[src/rtl/uart_tx_sched.sv]
// Packet scheduler in front of a single UART transmit core.
// Requesters are served round-robin; each packet is sent as a header byte
// (HDR_BASE | id), the payload bytes, then an XOR checksum of all of them.
// Every byte is paced on the transmit core's busy output.
module uart_tx_sched #(
  parameter int unsigned N_REQ    = 4,
  parameter int unsigned MAX_LEN  = 16,
  parameter logic [7:0]  HDR_BASE = 8'hA0
) (
  input  logic               clk_50M,
  input  logic               rst_n,
  input  logic [N_REQ-1:0]   req_valid,
  input  logic [8*N_REQ-1:0] req_data,
  input  logic [N_REQ-1:0]   req_last,
  output logic [N_REQ-1:0]   req_ready,
  output logic               tx_en,
  output logic [7:0]         tx_data,
  input  logic               tx_busy,
  output logic [N_REQ-1:0]   grant,
  output logic               pkt_done,
  output logic               trunc
);

  localparam int unsigned IdW     = (N_REQ > 1) ? $clog2(N_REQ) : 1;
  localparam logic [7:0]  MaxLenB = 8'(MAX_LEN);

  localparam logic [2:0] StIdle   = 3'd0;
  localparam logic [2:0] StHdr    = 3'd1;
  localparam logic [2:0] StFetch  = 3'd2;
  localparam logic [2:0] StIssue  = 3'd3;
  localparam logic [2:0] StWaitHi = 3'd4;
  localparam logic [2:0] StWaitLo = 3'd5;
  localparam logic [2:0] StCsum   = 3'd6;
  localparam logic [2:0] StDone   = 3'd7;

  localparam logic [1:0] PhHdr  = 2'd0;
  localparam logic [1:0] PhPay  = 2'd1;
  localparam logic [1:0] PhCsum = 2'd2;

  logic [2:0]       state_q, state_d;
  logic [N_REQ-1:0] grant_q, grant_d;
  logic [IdW-1:0]   id_q, id_d;
  logic [IdW-1:0]   ptr_q, ptr_d;
  logic [7:0]       csum_q, csum_d;
  logic [7:0]       cnt_q, cnt_d;
  logic             last_q, last_d;
  logic [1:0]       phase_q, phase_d;
  logic [7:0]       tx_data_q, tx_data_d;

  logic             win_found;
  logic [IdW-1:0]   win_id;
  logic [IdW-1:0]   ptr_nxt;
  logic [7:0]       sel_data;
  logic             sel_valid;
  logic             sel_last;

  // Round-robin search starting at ptr_q; first valid lane wins.
  always_comb begin
    win_found = 1'b0;
    win_id    = '0;
    for (int k = 0; k < int'(N_REQ); k++) begin
      int idx;
      idx = (int'(ptr_q) + k) % int'(N_REQ);
      if (!win_found && req_valid[IdW'(idx)]) begin
        win_found = 1'b1;
        win_id    = IdW'(idx);
      end
    end
  end

  // Granted lane's byte, last flag and valid, plus the post-packet pointer.
  always_comb begin
    sel_data  = req_data[{id_q, 3'b000} +: 8];
    sel_valid = req_valid[id_q];
    sel_last  = req_last[id_q];
    ptr_nxt   = (id_q == IdW'(N_REQ - 1)) ? '0 : id_q + 1'b1;
  end

  // Next-state and datapath updates for the scheduler FSM.
  always_comb begin
    state_d   = state_q;
    grant_d   = grant_q;
    id_d      = id_q;
    ptr_d     = ptr_q;
    csum_d    = csum_q;
    cnt_d     = cnt_q;
    last_d    = last_q;
    phase_d   = phase_q;
    tx_data_d = tx_data_q;
    unique case (state_q)
      StIdle: begin
        if (win_found && !tx_busy) begin
          grant_d   = N_REQ'(1) << win_id;
          id_d      = win_id;
          // Loaded one edge early so the header is on tx_data with tx_en.
          tx_data_d = HDR_BASE | {{(8 - IdW){1'b0}}, win_id};
          state_d   = StHdr;
        end
      end
      StHdr: begin
        csum_d  = tx_data_q;
        cnt_d   = '0;
        last_d  = 1'b0;
        phase_d = PhHdr;
        state_d = StWaitHi;
      end
      StFetch: begin
        if (sel_valid) begin
          tx_data_d = sel_data;
          last_d    = sel_last;
          csum_d    = csum_q ^ sel_data;
          cnt_d     = cnt_q + 8'd1;
          state_d   = StIssue;
        end
      end
      StIssue: begin
        phase_d = PhPay;
        state_d = StWaitHi;
      end
      StWaitHi: begin
        if (tx_busy) state_d = StWaitLo;
      end
      StWaitLo: begin
        if (!tx_busy) begin
          if (phase_q == PhHdr) begin
            state_d = StFetch;
          end else if (phase_q == PhPay) begin
            if (last_q || (cnt_q == MaxLenB)) begin
              tx_data_d = csum_q;
              state_d   = StCsum;
            end else begin
              state_d = StFetch;
            end
          end else begin
            state_d = StDone;
          end
        end
      end
      StCsum: begin
        phase_d = PhCsum;
        state_d = StWaitHi;
      end
      StDone: begin
        grant_d = '0;
        ptr_d   = ptr_nxt;
        state_d = StIdle;
      end
      default: state_d = StIdle;
    endcase
  end

  // State registers; reset aborts any packet in flight.
  always_ff @(posedge clk_50M or negedge rst_n) begin
    if (!rst_n) begin
      state_q   <= StIdle;
      grant_q   <= '0;
      id_q      <= '0;
      ptr_q     <= '0;
      csum_q    <= '0;
      cnt_q     <= '0;
      last_q    <= 1'b0;
      phase_q   <= PhHdr;
      tx_data_q <= '0;
    end else begin
      state_q   <= state_d;
      grant_q   <= grant_d;
      id_q      <= id_d;
      ptr_q     <= ptr_d;
      csum_q    <= csum_d;
      cnt_q     <= cnt_d;
      last_q    <= last_d;
      phase_q   <= phase_d;
      tx_data_q <= tx_data_d;
    end
  end

  // Outputs decoded from the current state.
  always_comb begin
    tx_en     = (state_q == StHdr) || (state_q == StIssue) || (state_q == StCsum);
    tx_data   = tx_data_q;
    req_ready = (state_q == StFetch) ? grant_q : '0;
    grant     = grant_q;
    pkt_done  = (state_q == StDone);
    trunc     = (state_q == StDone) && (cnt_q == MaxLenB) && !last_q;
  end

endmodule
[config.mk]
export PLATFORM = asap7
export DESIGN_NAME = uart_tx_sched
export DESIGN_NICKNAME = d
export VERILOG_FILES = /design/src/rtl/uart_tx_sched.sv
export SDC_FILE = /design/constraint.sdc
export NUM_CORES = 1
export LEC_CHECK = 0
export BUFFER_PORTS_ARGS = -buffer_cell BUFx2_ASAP7_75t_R
export CAP_MARGIN = 20
export CORE_ASPECT_RATIO = 0.9
export CORE_UTILIZATION = 35
export CORNER = BC
export DETAILED_ROUTE_END_ITERATION = 16
export PLACE_DENSITY = 0.55
export SLEW_MARGIN = 0
export SYNTH_ARGS = -nofsm -noshare
export SYNTH_HDL_FRONTEND = slang
export SYNTH_SLANG_ARGS = --single-unit
[constraint.sdc]
# times in ps, capacitances in fF
create_clock -name clk_50M -period 270 [get_ports clk_50M]
set_clock_uncertainty 5 [all_clocks]
set_input_delay 40.5 -clock clk_50M [delete_from_list [all_inputs] [get_ports clk_50M]]
set_output_delay 40.5 -clock clk_50M [all_outputs]
set_load 1 [all_outputs]
==> results of run 1 <==
[synthesized netlist by cell type (2+ instances only)]
library cell / count / area, µm²
AO22x1: 7 / 0.9185
OR2x2: 10 / 0.8748
DFFASRHQNx1: 38 / 14.41
AND5x1: 2 / 0.2333
AO32x1: 3 / 0.3499
INVx1: 47 / 2.056
AND4x1: 2 / 0.2041
AND3x1: 14 / 1.225
OA211x2: 15 / 1.750
BUFx2: 10 / 0.7290
OR3x1: 16 / 1.400
OA21x2: 16 / 1.633
AOI211x1: 2 / 0.3499
AO211x2: 2 / 0.4666
NOR2x1: 7 / 0.6124
BUFx6f: 6 / 0.8748
OAI21x1: 17 / 1.983
OR4x1: 2 / 0.2041
OA31x2: 2 / 0.4374
AND2x2: 9 / 0.7873
NAND2x1: 23 / 2.012
AO221x1: 8 / 1.166
OAI22x1: 12 / 1.750
AO21x1: 30 / 2.624
BUFx3: 3 / 0.2624
OR5x1: 2 / 0.2333
INVx2: 3 / 0.1750
[final cells by class]
cell class / instances / area [µm²] / share of cell area
clock buffer: 7 / 0.9769 / 0.01995
inverter: 51 / 2.333 / 0.04765
multi-input combinational: 210 / 22.63 / 0.4622
sequential: 38 / 14.41 / 0.2942
tap: 74 / 2.158 / 0.04407
tie: 38 / 1.662 / 0.03395
timing repair buffer: 65 / 4.797 / 0.09798
[worst register-to-register path: cells and delay by family (launching register included)]
kind | cells | stage delay [ps]
DFF | 1 | 69
AOI/OAI and AO/OA | 1 | 47
and+or+nand+nor | 4 | 110
[metal layers]
layer | up-vias | GRT usage | wire, µm
M1 | 1264 | - | -
M2 | 1842 | 0.1739 | 399
M3 | 178 | 0.1349 | 428
M4 | 34 | 0.02125 | 83
M5 | 0 | 0.01808 | 28
M6 | 0 | 0 | 0
M7 | - | 0 | 0
[per-stage QoR]
step	setup WS, ps	power [mW]	instance area (µm²)	hold WS (ps)
floorplan	60.44	1.025	43.01	18.60
global placement	35.85	1.110	47.98	33.62
detailed placement	33.06	1.114	47.98	33.49
CTS	6.878	1.280	48.96	18.98
global route	2.077	1.327	48.96	19.78
finish	9.643	1.276	48.96	14.73
[cell families after synthesis]
kind of cell,count (synthesis)
DFF,38
xor gates and xnor gates,1
other,1
AOI/OAI and AO/OA,118
and+or+nand+nor,91
buffers and inverters,71
[sequential cells by signal, indices dropped and copies added, names as in the netlist]
signal / count
cnt_q: 8
csum_q: 8
grant: 4
id_q: 2
last_q: 1
phase_q: 2
ptr_q: 2
state_q: 3
tx_data: 8
[where the power goes]
part	total [mW]	leakage [nW]	internal (mW)	switching (mW)
logic	0.721	18.5	0.333	0.388
clock network	0.166	0.837	0.0942	0.0721
registers	0.388	4.23	0.299	0.0898
[path summary, 6_finish.rpt]
| check | depth (start not counted) | start | to | slack (ps) |
|---|---|---|---|---|
| worst min-delay path | 1 | rst_n | tx_data[6] | 15 |
| worst min register to register | 1 | grant[0] | grant[0] | 34 |
| worst max-delay path | 4 | state_q[2] | trunc | 10 |
| worst max register to register | 5 | state_q[2] | cnt_q[2] | 27 |
| max in group asynchronous | 1 | rst_n | grant[3] | 218 |
| min in group clk_50M | 4 | tx_busy | state_q[0] | 27 |
==> reports/metrics.cfg, run 1 <==
[run_status]
outcome=complete, no violations

[clocking]
cts_max_path_buffers=2
cts-resized-gates=0
path_clk_slew_ps=18
cts_root_buf=BUFx4
clock_latency_ps=42
tritoncts=done
cts_setup_buffers=0
cts_hold_repair.buffers=0
cts_inserted_buffers=5
clkSinkCount=38
htreeDepth=2

[setup_path]
critPathKind=flip-flop to output pin
path_max_fanout=10
cp-start-kind=flip-flop
end_kind=output pin
critPathMaxStageDelay_ps=69
critical_path_required_ps=225
crit_family=flip-flops
timing.critical_path.arrival_ps=215
cpMaxStageDelayCell=DFFASRHQNx1
path_buf_inv=2
path_cells=OR3x1 -> INVx1 -> AND3x1 -> BUFx2

[sta]
finalHoldViolCount=0
finalCriticalPeriod_ps=260.4
setup_tns_ps=0
rsz0062_at_grt=false
tightest_slew_ps=137.1
fmax_ghz=3.841
finalMaxSlewViolations=0
slew_headroom=0.5715
setup_violations=0
period_share=0.9643

[placed_design]
dpl.hpwl_um=718.2
dp_cells=476
io_buffers=61
gp_congestion=0.5457

[finish]
final_common_cell=BUFx2
drive_gt1_frac=0.3350
fin_cells=483
fin_nets=452
final_cell_mix=BUFx2 (61), INVx1 (47), DFFASRHQNx1 (38), TIEHIx1 (38), AO21x1 (30)
num_antenna_cells=0
area_delta_synth_final_pct=18.28
n_fill_cell=632
fin_util=0.4301

[yosys]
synth_compound_area_frac=0.3413
synth.distinct_cells=39
yosys.area_share.simple=0.2015
synthAdderAreaFrac=0
synth_xor_area_frac=0.003875
synth-seq-area-share=0.3480
syn_area_um2=41.39
synth-async-reset-ratio=1.000
ys_ff_latch=38
synthCells=320
synth_comb_area_leader=compound AO/OA/AOI/OAI gates
synth.avg_cell_area_um2=0.1294
synth-main-ff-cell=DFFASRHQNx1
yosys_warnings=1

[job]
cap_viol_max_count=0

[routing]
via_count=3318
ant_nets=0
drtIter0Drc=104
dr.pass1.iters=4
vias_per_cell=6.870
drc=0
drt-total-wl_um=939
post_drt_wl_per_cell_um=1.944

[floorplanning]
core_region_area_um2=113.8
rows=37
design.die.area_um2=165.8
die_w_um=13.46
start_util=0.3637
io_pins=62
die_h_um=12.32

[global_routing]
overflow=0
grt_pass1_wl_mm=1.501
grt_usage=0.07104
grt_start_max_net_pins=39
grt_pass1_vias=3034

[power_and_ir_drop]
power.density_mw_per_mm2=26060
leakage_nw=23.55
peakVddDrop_uv=5007

[worst_hold_path]
hold_class=input port to async pin

Note: power is estimated with default switching activity, not from simulation.
==> inputs of run 2 (changes only) <==
--- a/config.mk
+++ b/config.mk
@@ -7,7 +7,6 @@
 export LEC_CHECK = 0
 export BUFFER_PORTS_ARGS = -buffer_cell BUFx2_ASAP7_75t_R
 export CAP_MARGIN = 20
-export CORE_ASPECT_RATIO = 0.9
 export CORE_UTILIZATION = 35
 export CORNER = BC
 export DETAILED_ROUTE_END_ITERATION = 16
==> constraint.sdc (replaced) <==
# times in ps, capacitances in fF
create_clock -name clk_50M -period 270 [get_ports clk_50M]
set_clock_uncertainty 5 [all_clocks]
set_input_delay 0 -clock clk_50M [delete_from_list [all_inputs] [get_ports clk_50M]]
set_output_delay 0 -clock clk_50M [all_outputs]
set_load 1 [all_outputs]
==> run 2 against run 1 <==
Core utilization up 1.3 points. Sequential cell count unchanged. Setup slack better by 11 ps. Final cell count rose by 5.2%. Maximum frequency up 4.3%. Clock power is 20% lower. Count of clock-buffer cells in the layout down 2. Die area about the same. Largest cell class unchanged. Largest power group unchanged. Highest routed layer unchanged.
==> reports/metrics.cfg, run 2 (synthesis gave the netlist of run 1 again) <==
[routing]
vias_per_cell=6.711  ; was 6.870
drc=0  ; unchanged
wl_m4_um=78  ; was 83 µm
dr.pass1.iters=4  ; unchanged
drt-total-wl_um=957  ; was 939 µm
post_drt_wl_per_cell_um=1.884  ; was 1.944 µm
dr_wl_m3_um=463  ; was 428 µm
via_count=3409  ; was 3,318
drtIter0Drc=118  ; was 104
ant_nets=0  ; unchanged
wl_m2_um=389  ; was 399 µm

[setup_path]
critPathKind=flip-flop to output pin  ; unchanged
end_kind=output pin  ; unchanged
reg2reg_to=cnt_q[2]  ; unchanged
rr_worst_depth=5  ; unchanged
path_max_fanout=11  ; was 10
cpMaxStageDelayCell=DFFASRHQNx1  ; unchanged
path_cells=BUFx3 -> OR3x1 -> INVx1 -> AND3x1 -> BUFx2  ; was OR3x1 -> INVx1 -> AND3x1 -> BUFx2
endpoint=trunc  ; unchanged
cp_num_cells=5  ; was 4
rrSetupSlack_ps=24  ; was 27 ps
cp-start-kind=flip-flop  ; unchanged
critical_path_required_ps=265  ; was 225 ps
path_buf_inv=3  ; was 2
r2r_start=state_q[2]  ; unchanged
setup.worst_path.start=state_q[1]  ; was state_q[2]
timing.critical_path.arrival_ps=245  ; was 215 ps
critPathMaxStageDelay_ps=74  ; was 69 ps
crit_family=flip-flops  ; unchanged

[clocking]
tritoncts=done  ; unchanged
clkSinkCount=38  ; unchanged
cts_inserted_buffers=5  ; unchanged
clock_latency_ps=43  ; was 42 ps
cts_max_path_buffers=2  ; unchanged
path_clk_slew_ps=19  ; was 18 ps
cts_root_buf=BUFx4  ; unchanged
htreeDepth=2  ; unchanged
cts_setup_buffers=0  ; unchanged

[floorplanning]
core_region_area_um2=113.7  ; was 113.8 µm²
rows=39  ; was 37
io_pins=62  ; unchanged
start_util=0.3640  ; was 0.3637
die_w_um=12.87  ; was 13.46 µm
design.die.area_um2=165.7  ; was 165.8 µm²
die_h_um=12.87  ; was 12.32 µm

[placed_design]
io_buffers=61  ; unchanged
gp_congestion=0.5540  ; was 0.5457
dpl.hpwl_um=720.5  ; was 718.2 µm

[power_and_ir_drop]
power_frac_comb=0.588  ; was 0.565
p_clk_frac=0.106  ; was 0.130
design_power_total_mw=1.256  ; was 1.276 mW
p_seq_frac=0.306  ; was 0.304
leakage_nw=24.29  ; was 23.55 nW
peakVddDrop_uv=8181  ; was 5007 µV
power.density_mw_per_mm2=24950  ; was 26,060 mW/mm²
swShare=0.4461  ; was 0.4307
p_int_mw=0.6958  ; was 0.7263 mW
switchingPower_mw=0.5604  ; was 0.5495 mW

[global_routing]
grt_start_max_net_pins=39  ; unchanged
grt_usage=0.07238  ; was 0.07104
overflow=0  ; unchanged
grt_pass1_vias=3236  ; was 3,034
grt_pass1_wl_mm=1.551  ; was 1.501 mm

[finish]
fin_nets=472  ; was 452
num_antenna_cells=0  ; unchanged
final_common_cell=BUFx2  ; unchanged
final_cell_mix=BUFx2 (79), INVx1 (47), DFFASRHQNx1 (38), TIEHIx1 (38), AO21x1 (30)  ; was BUFx2 (61), INVx1 (47), DFFASRHQNx1 (38), TIEHIx1 (38), AO21x1 (30)
drive_gt1_frac=0.3674  ; was 0.3350
area_delta_synth_final_pct=21.63  ; was 18.28%

[sta]
finalCriticalPeriod_ps=249.6  ; was 260.4 ps
setup_violations=0  ; unchanged
hold-worst-slack_ps=1.057  ; was 14.73 ps
tightest_slew_ps=125.6  ; was 137.1 ps
fmax_ghz=4.006  ; was 3.841 GHz
setup_tns_ps=0  ; unchanged
rsz0062_at_grt=false  ; unchanged
period_share=0.9245  ; was 0.9643
finalHoldViolCount=0  ; unchanged
finalMaxSlewViolations=0  ; unchanged
slew_headroom=0.6074  ; was 0.5715

[run_status]
outcome=complete, no violations  ; unchanged

[job]
cap_viol_max_count=0  ; unchanged

[worst_hold_path]
hold_class=input port to flip-flop  ; was input port to async pin

==> run 2: cell count changes in the layout (fill, tap and decap cells not counted) <==
cell,before,now
INVx3,0,1
BUFx2,61,79
BUFx12,2,0
INVx4,0,2
BUFx3,4,6
==> run 2: layer usage <==
| metal | share of wire | track usage | vias to the layer above |
|---|---|---|---|
| M6 | 0 | 0 | 0 |
| M7 | 0 | 0 | - |
| M4 | 0.082 | 0.02078 | 28 |
| M5 | 0.026 | 0.01921 | 0 |
| M2 | 0.41 | 0.1686 | 1897 |
| M3 | 0.48 | 0.1448 | 179 |
| M1 | - | - | 1305 |
==> run 2: worst min-delay path, cell delays in order <==
cell and delay (ps):
BUFx2 11, OAI21x1 7, AO21x1 20, OAI22x1 9
AO22x1 15
==> run 2: power by group through the flow <==
stage	sequential (mW)	clock (mW)	combinational, mW
after global routing	0.391	0.142	0.776
after CTS	0.385	0.135	0.741
final	0.385	0.133	0.739
after floorplan	0.358	0	0.667
after global placement	0.390	0	0.728
after detailed placement	0.390	0	0.731
==> run 2: metrics by stage <==
step | setup WS (ps) | util | cell area [µm²] | std cells
6_report | 20.40 | 0.4427 | 50.34 | 508
5_1_grt | 11.23 | 0.4427 | 50.34 | 508
4_1_cts | 17.60 | 0.4427 | 50.34 | 508
3_5_place_dp | 33.50 | 0.4245 | 48.27 | 482
3_3_place_gp | 36.13 | 0.4245 | 48.27 | 482
2_1_floorplan | 60.44 | - | 43.01 | 357
==> run 2: worst min-delay path by stage <==
stage / from / end / slack [ps] / cells after the start
3_5_place_dp: rst_n / csum_q[7] / 23 / 1
6_report: req_data[4] / csum_q[4] / 1 / 5
2_1_floorplan: rst_n / cnt_q[0] / -22 / 0
4_1_cts: req_data[4] / csum_q[4] / 0.2 / 5
3_3_place_gp: rst_n / csum_q[7] / 23 / 1
5_1_grt: req_data[4] / csum_q[4] / 0.9 / 5
==> run 2: timing repair <==
item | CTS | global route
hold endpoints to repair | 50 | 0
hold buffers | 18 | 0
gates resized for setup | 0 | 0
==> run 2: cell type report <==
class / instances / area (µm²)
inverters: 51 / 2.333
tie cells: 38 / 1.662
clock inverters: 3 / 0.2479
clock buffers: 5 / 0.5103
flip-flops and latches: 38 / 14.41
fillers: 625 / 63.38
multi-input cells: 210 / 22.63
well taps: 78 / 2.274
repair buffers: 85 / 6.284
==> inputs of run 3 (changes only) <==
--- a/config.mk
+++ b/config.mk
@@ -7,10 +7,10 @@
 export LEC_CHECK = 0
 export BUFFER_PORTS_ARGS = -buffer_cell BUFx2_ASAP7_75t_R
 export CAP_MARGIN = 20
-export CORE_UTILIZATION = 35
+export CORE_UTILIZATION = 28
 export CORNER = BC
 export DETAILED_ROUTE_END_ITERATION = 16
-export PLACE_DENSITY = 0.55
+export PLACE_DENSITY = 0.47
 export SLEW_MARGIN = 0
 export SYNTH_ARGS = -nofsm -noshare
 export SYNTH_HDL_FRONTEND = slang
==> run 3 against run 2 <==
The flow now finishes with violations (hold timing). Combinational power about the same. Sequential power about the same. Sequential cell count unchanged.
==> reports/metrics.cfg, run 3 (synthesis gave the netlist of run 1 again) <==
[setup_path]
crit_family=simple AND/OR/NAND/NOR gates  ; was flip-flops
critPathMaxStageDelay_ps=68  ; was 74 ps
path_buf_inv=0  ; was 3
timing.critical_path.arrival_ps=267  ; was 245 ps
cp-start-kind=flip-flop  ; unchanged
cpMaxStageDelayCell=DFFASRHQNx1  ; unchanged
end_kind=flip-flop  ; was output pin
critical_path_required_ps=294  ; was 265 ps
path_cells=AND2x4 -> NAND2x2 -> OA31x2 -> OR3x1 -> AND3x1  ; was BUFx3 -> OR3x1 -> INVx1 -> AND3x1 -> BUFx2
path_max_fanout=19  ; was 11
critPathKind=flip-flop to flip-flop  ; was flip-flop to output pin

[routing]
drt-total-wl_mm=1.004  ; was 957 µm
via_count=3254  ; was 3,409
dr.pass1.iters=4  ; unchanged
dr_wl_m3_um=448  ; was 463 µm
wl_m4_um=95  ; was 78 µm
ant_nets=0  ; unchanged
drtIter0Drc=69  ; was 118
vias_per_cell=6.368  ; was 6.711
drc=0  ; unchanged
post_drt_wl_per_cell_um=1.965  ; was 1.884 µm
wl_m2_um=438  ; was 389 µm

[placed_design]
io_buffers=61  ; unchanged
dpl_cell_area_um2=48.57  ; was 48.27 µm²
dpl.hpwl_um=754.6  ; was 720.5 µm
dp_cells=492  ; was 482
gp_congestion=0.5382  ; was 0.5540

[worst_hold_path]
hold_class=input port to async pin  ; was input port to flip-flop

[sta]
finalCriticalPeriod_ps=243.6  ; was 249.6 ps
finalHoldViolCount=3  ; was 0
period_share=0.9023  ; was 0.9245
setup_violations=0  ; unchanged
setup_tns_ps=0  ; unchanged
tightest_slew_ps=126.4  ; was 125.6 ps
slew_headroom=0.6050  ; was 0.6074
rsz0062_at_grt=false  ; unchanged
finalMaxSlewViolations=0  ; unchanged
fmax_ghz=4.105  ; was 4.006 GHz
hold-worst-slack_ps=-0.6647  ; was 1.057 ps

[run_status]
violations=hold timing
outcome=finished, violations left  ; was complete, no violations

[finish]
final_common_cell=BUFx2  ; unchanged
num_antenna_cells=0  ; unchanged
drive_gt1_frac=0.3570  ; was 0.3674
fin_cells=511  ; was 508
fin_nets=466  ; was 472
area_delta_synth_final_pct=21.03  ; was 21.63%
final_cell_mix=BUFx2 (75), INVx1 (47), DFFASRHQNx1 (38), TIEHIx1 (38), AO21x1 (30)  ; was BUFx2 (79), INVx1 (47), DFFASRHQNx1 (38), TIEHIx1 (38), AO21x1 (30)
stdcell_area_um2=50.10  ; was 50.34 µm²

[global_routing]
grt_pass1_vias=3093  ; was 3,236
grt_start_max_net_pins=39  ; unchanged
overflow=0  ; unchanged
grt_usage=0.06242  ; was 0.07238
grt_pass1_wl_mm=1.562  ; was 1.551 mm

[floorplanning]
die_h_um=14.16  ; was 12.87 µm
rows=44  ; was 39
die_w_um=14.16  ; was 12.87 µm
core_region_area_um2=143.7  ; was 113.7 µm²
io_pins=62  ; unchanged
start_util=0.2881  ; was 0.3640
design.die.area_um2=200.4  ; was 165.7 µm²

[clocking]
cts-resized-gates=0  ; unchanged
tritoncts=done  ; unchanged
clkSinkCount=38  ; unchanged
cts_max_path_buffers=2  ; unchanged
cts_root_buf=BUFx4  ; unchanged
cts_inserted_buffers=5  ; unchanged
path_clk_slew_ps=17  ; was 19 ps
clock_latency_ps=42  ; was 43 ps
htreeDepth=2  ; unchanged

[job]
cap_viol_max_count=0  ; unchanged

[power_and_ir_drop]
power.density_mw_per_mm2=24920  ; was 24,950 mW/mm²
leakage_nw=23.91  ; was 24.29 nW
peakVddDrop_uv=4735  ; was 8181 µV

==> run 3: report_power, final <==
part	leakage, nW	internal (mW)	switching, mW	total (mW)
clock	0.468	0.0540	0.0684	0.122
combinational	19.2	0.344	0.393	0.738
sequential	4.23	0.299	0.0897	0.388
==> run 3: worst paths after layout <==
kind / from / to / cells after the start / slack (ps)
setup / recovery: state_q[2] / cnt_q[2] / 5 / 26
hold / removal: rst_n / phase_q[1] / 3 / -0.7
setup reg to reg: state_q[2] / cnt_q[2] / 5 / 26
hold reg to reg: grant[0] / grant[0] / 1 / 34
max in group asynchronous: rst_n / csum_q[7] / 3 / 238
min in group clk_50M: req_data[2] / csum_q[2] / 5 / 0.9
==> run 3: routing by layer <==
| metal | global-route usage | up-vias | share of wire |
|---|---|---|---|
| M1 | - | 1292 | - |
| M2 | 0.1531 | 1776 | 0.44 |
| M3 | 0.1151 | 159 | 0.45 |
| M4 | 0.02316 | 27 | 0.095 |
| M5 | 0.01408 | 0 | 0.021 |
| M6 | 0 | 0 | 0 |
| M7 | 0 | - | 0 |
==> run 3: area by class of cell <==
class / instances / area, µm²
fillers: 742 / 93.60
multi-input cells: 210 / 22.63
flip-flops and latches: 38 / 14.41
repair buffers: 79 / 5.847
well taps: 88 / 2.566
inverters: 51 / 2.333
tie cells: 38 / 1.662
clock buffers: 7 / 0.6561
==> run 3: through the flow <==
step / hold WS, ps / utilization / power [mW] / worst slack (ps)
2_1_floorplan: -21.90 / - / 1.025 / 60.44
3_3_place_gp: 24.20 / 0.3380 / 1.124 / 33.36
3_5_place_dp: 24.47 / 0.3380 / 1.128 / 29.70
4_1_cts: 0.4913 / 0.3486 / 1.258 / 27.69
5_1_grt: 1.835 / 0.3486 / 1.305 / 20.02
6_report: -0.6647 / 0.3486 / 1.248 / 26.38
==> run 3: timing repair <==
item                      in CTS  in global routing
setup buffers                  0                  0
hold buffers                  12                  0
hold endpoints to repair      46                  0
==> run 3: worst min-delay path: stages <==
cell	delay (ps)
BUFx2	10
BUFx2	11
BUFx2	54
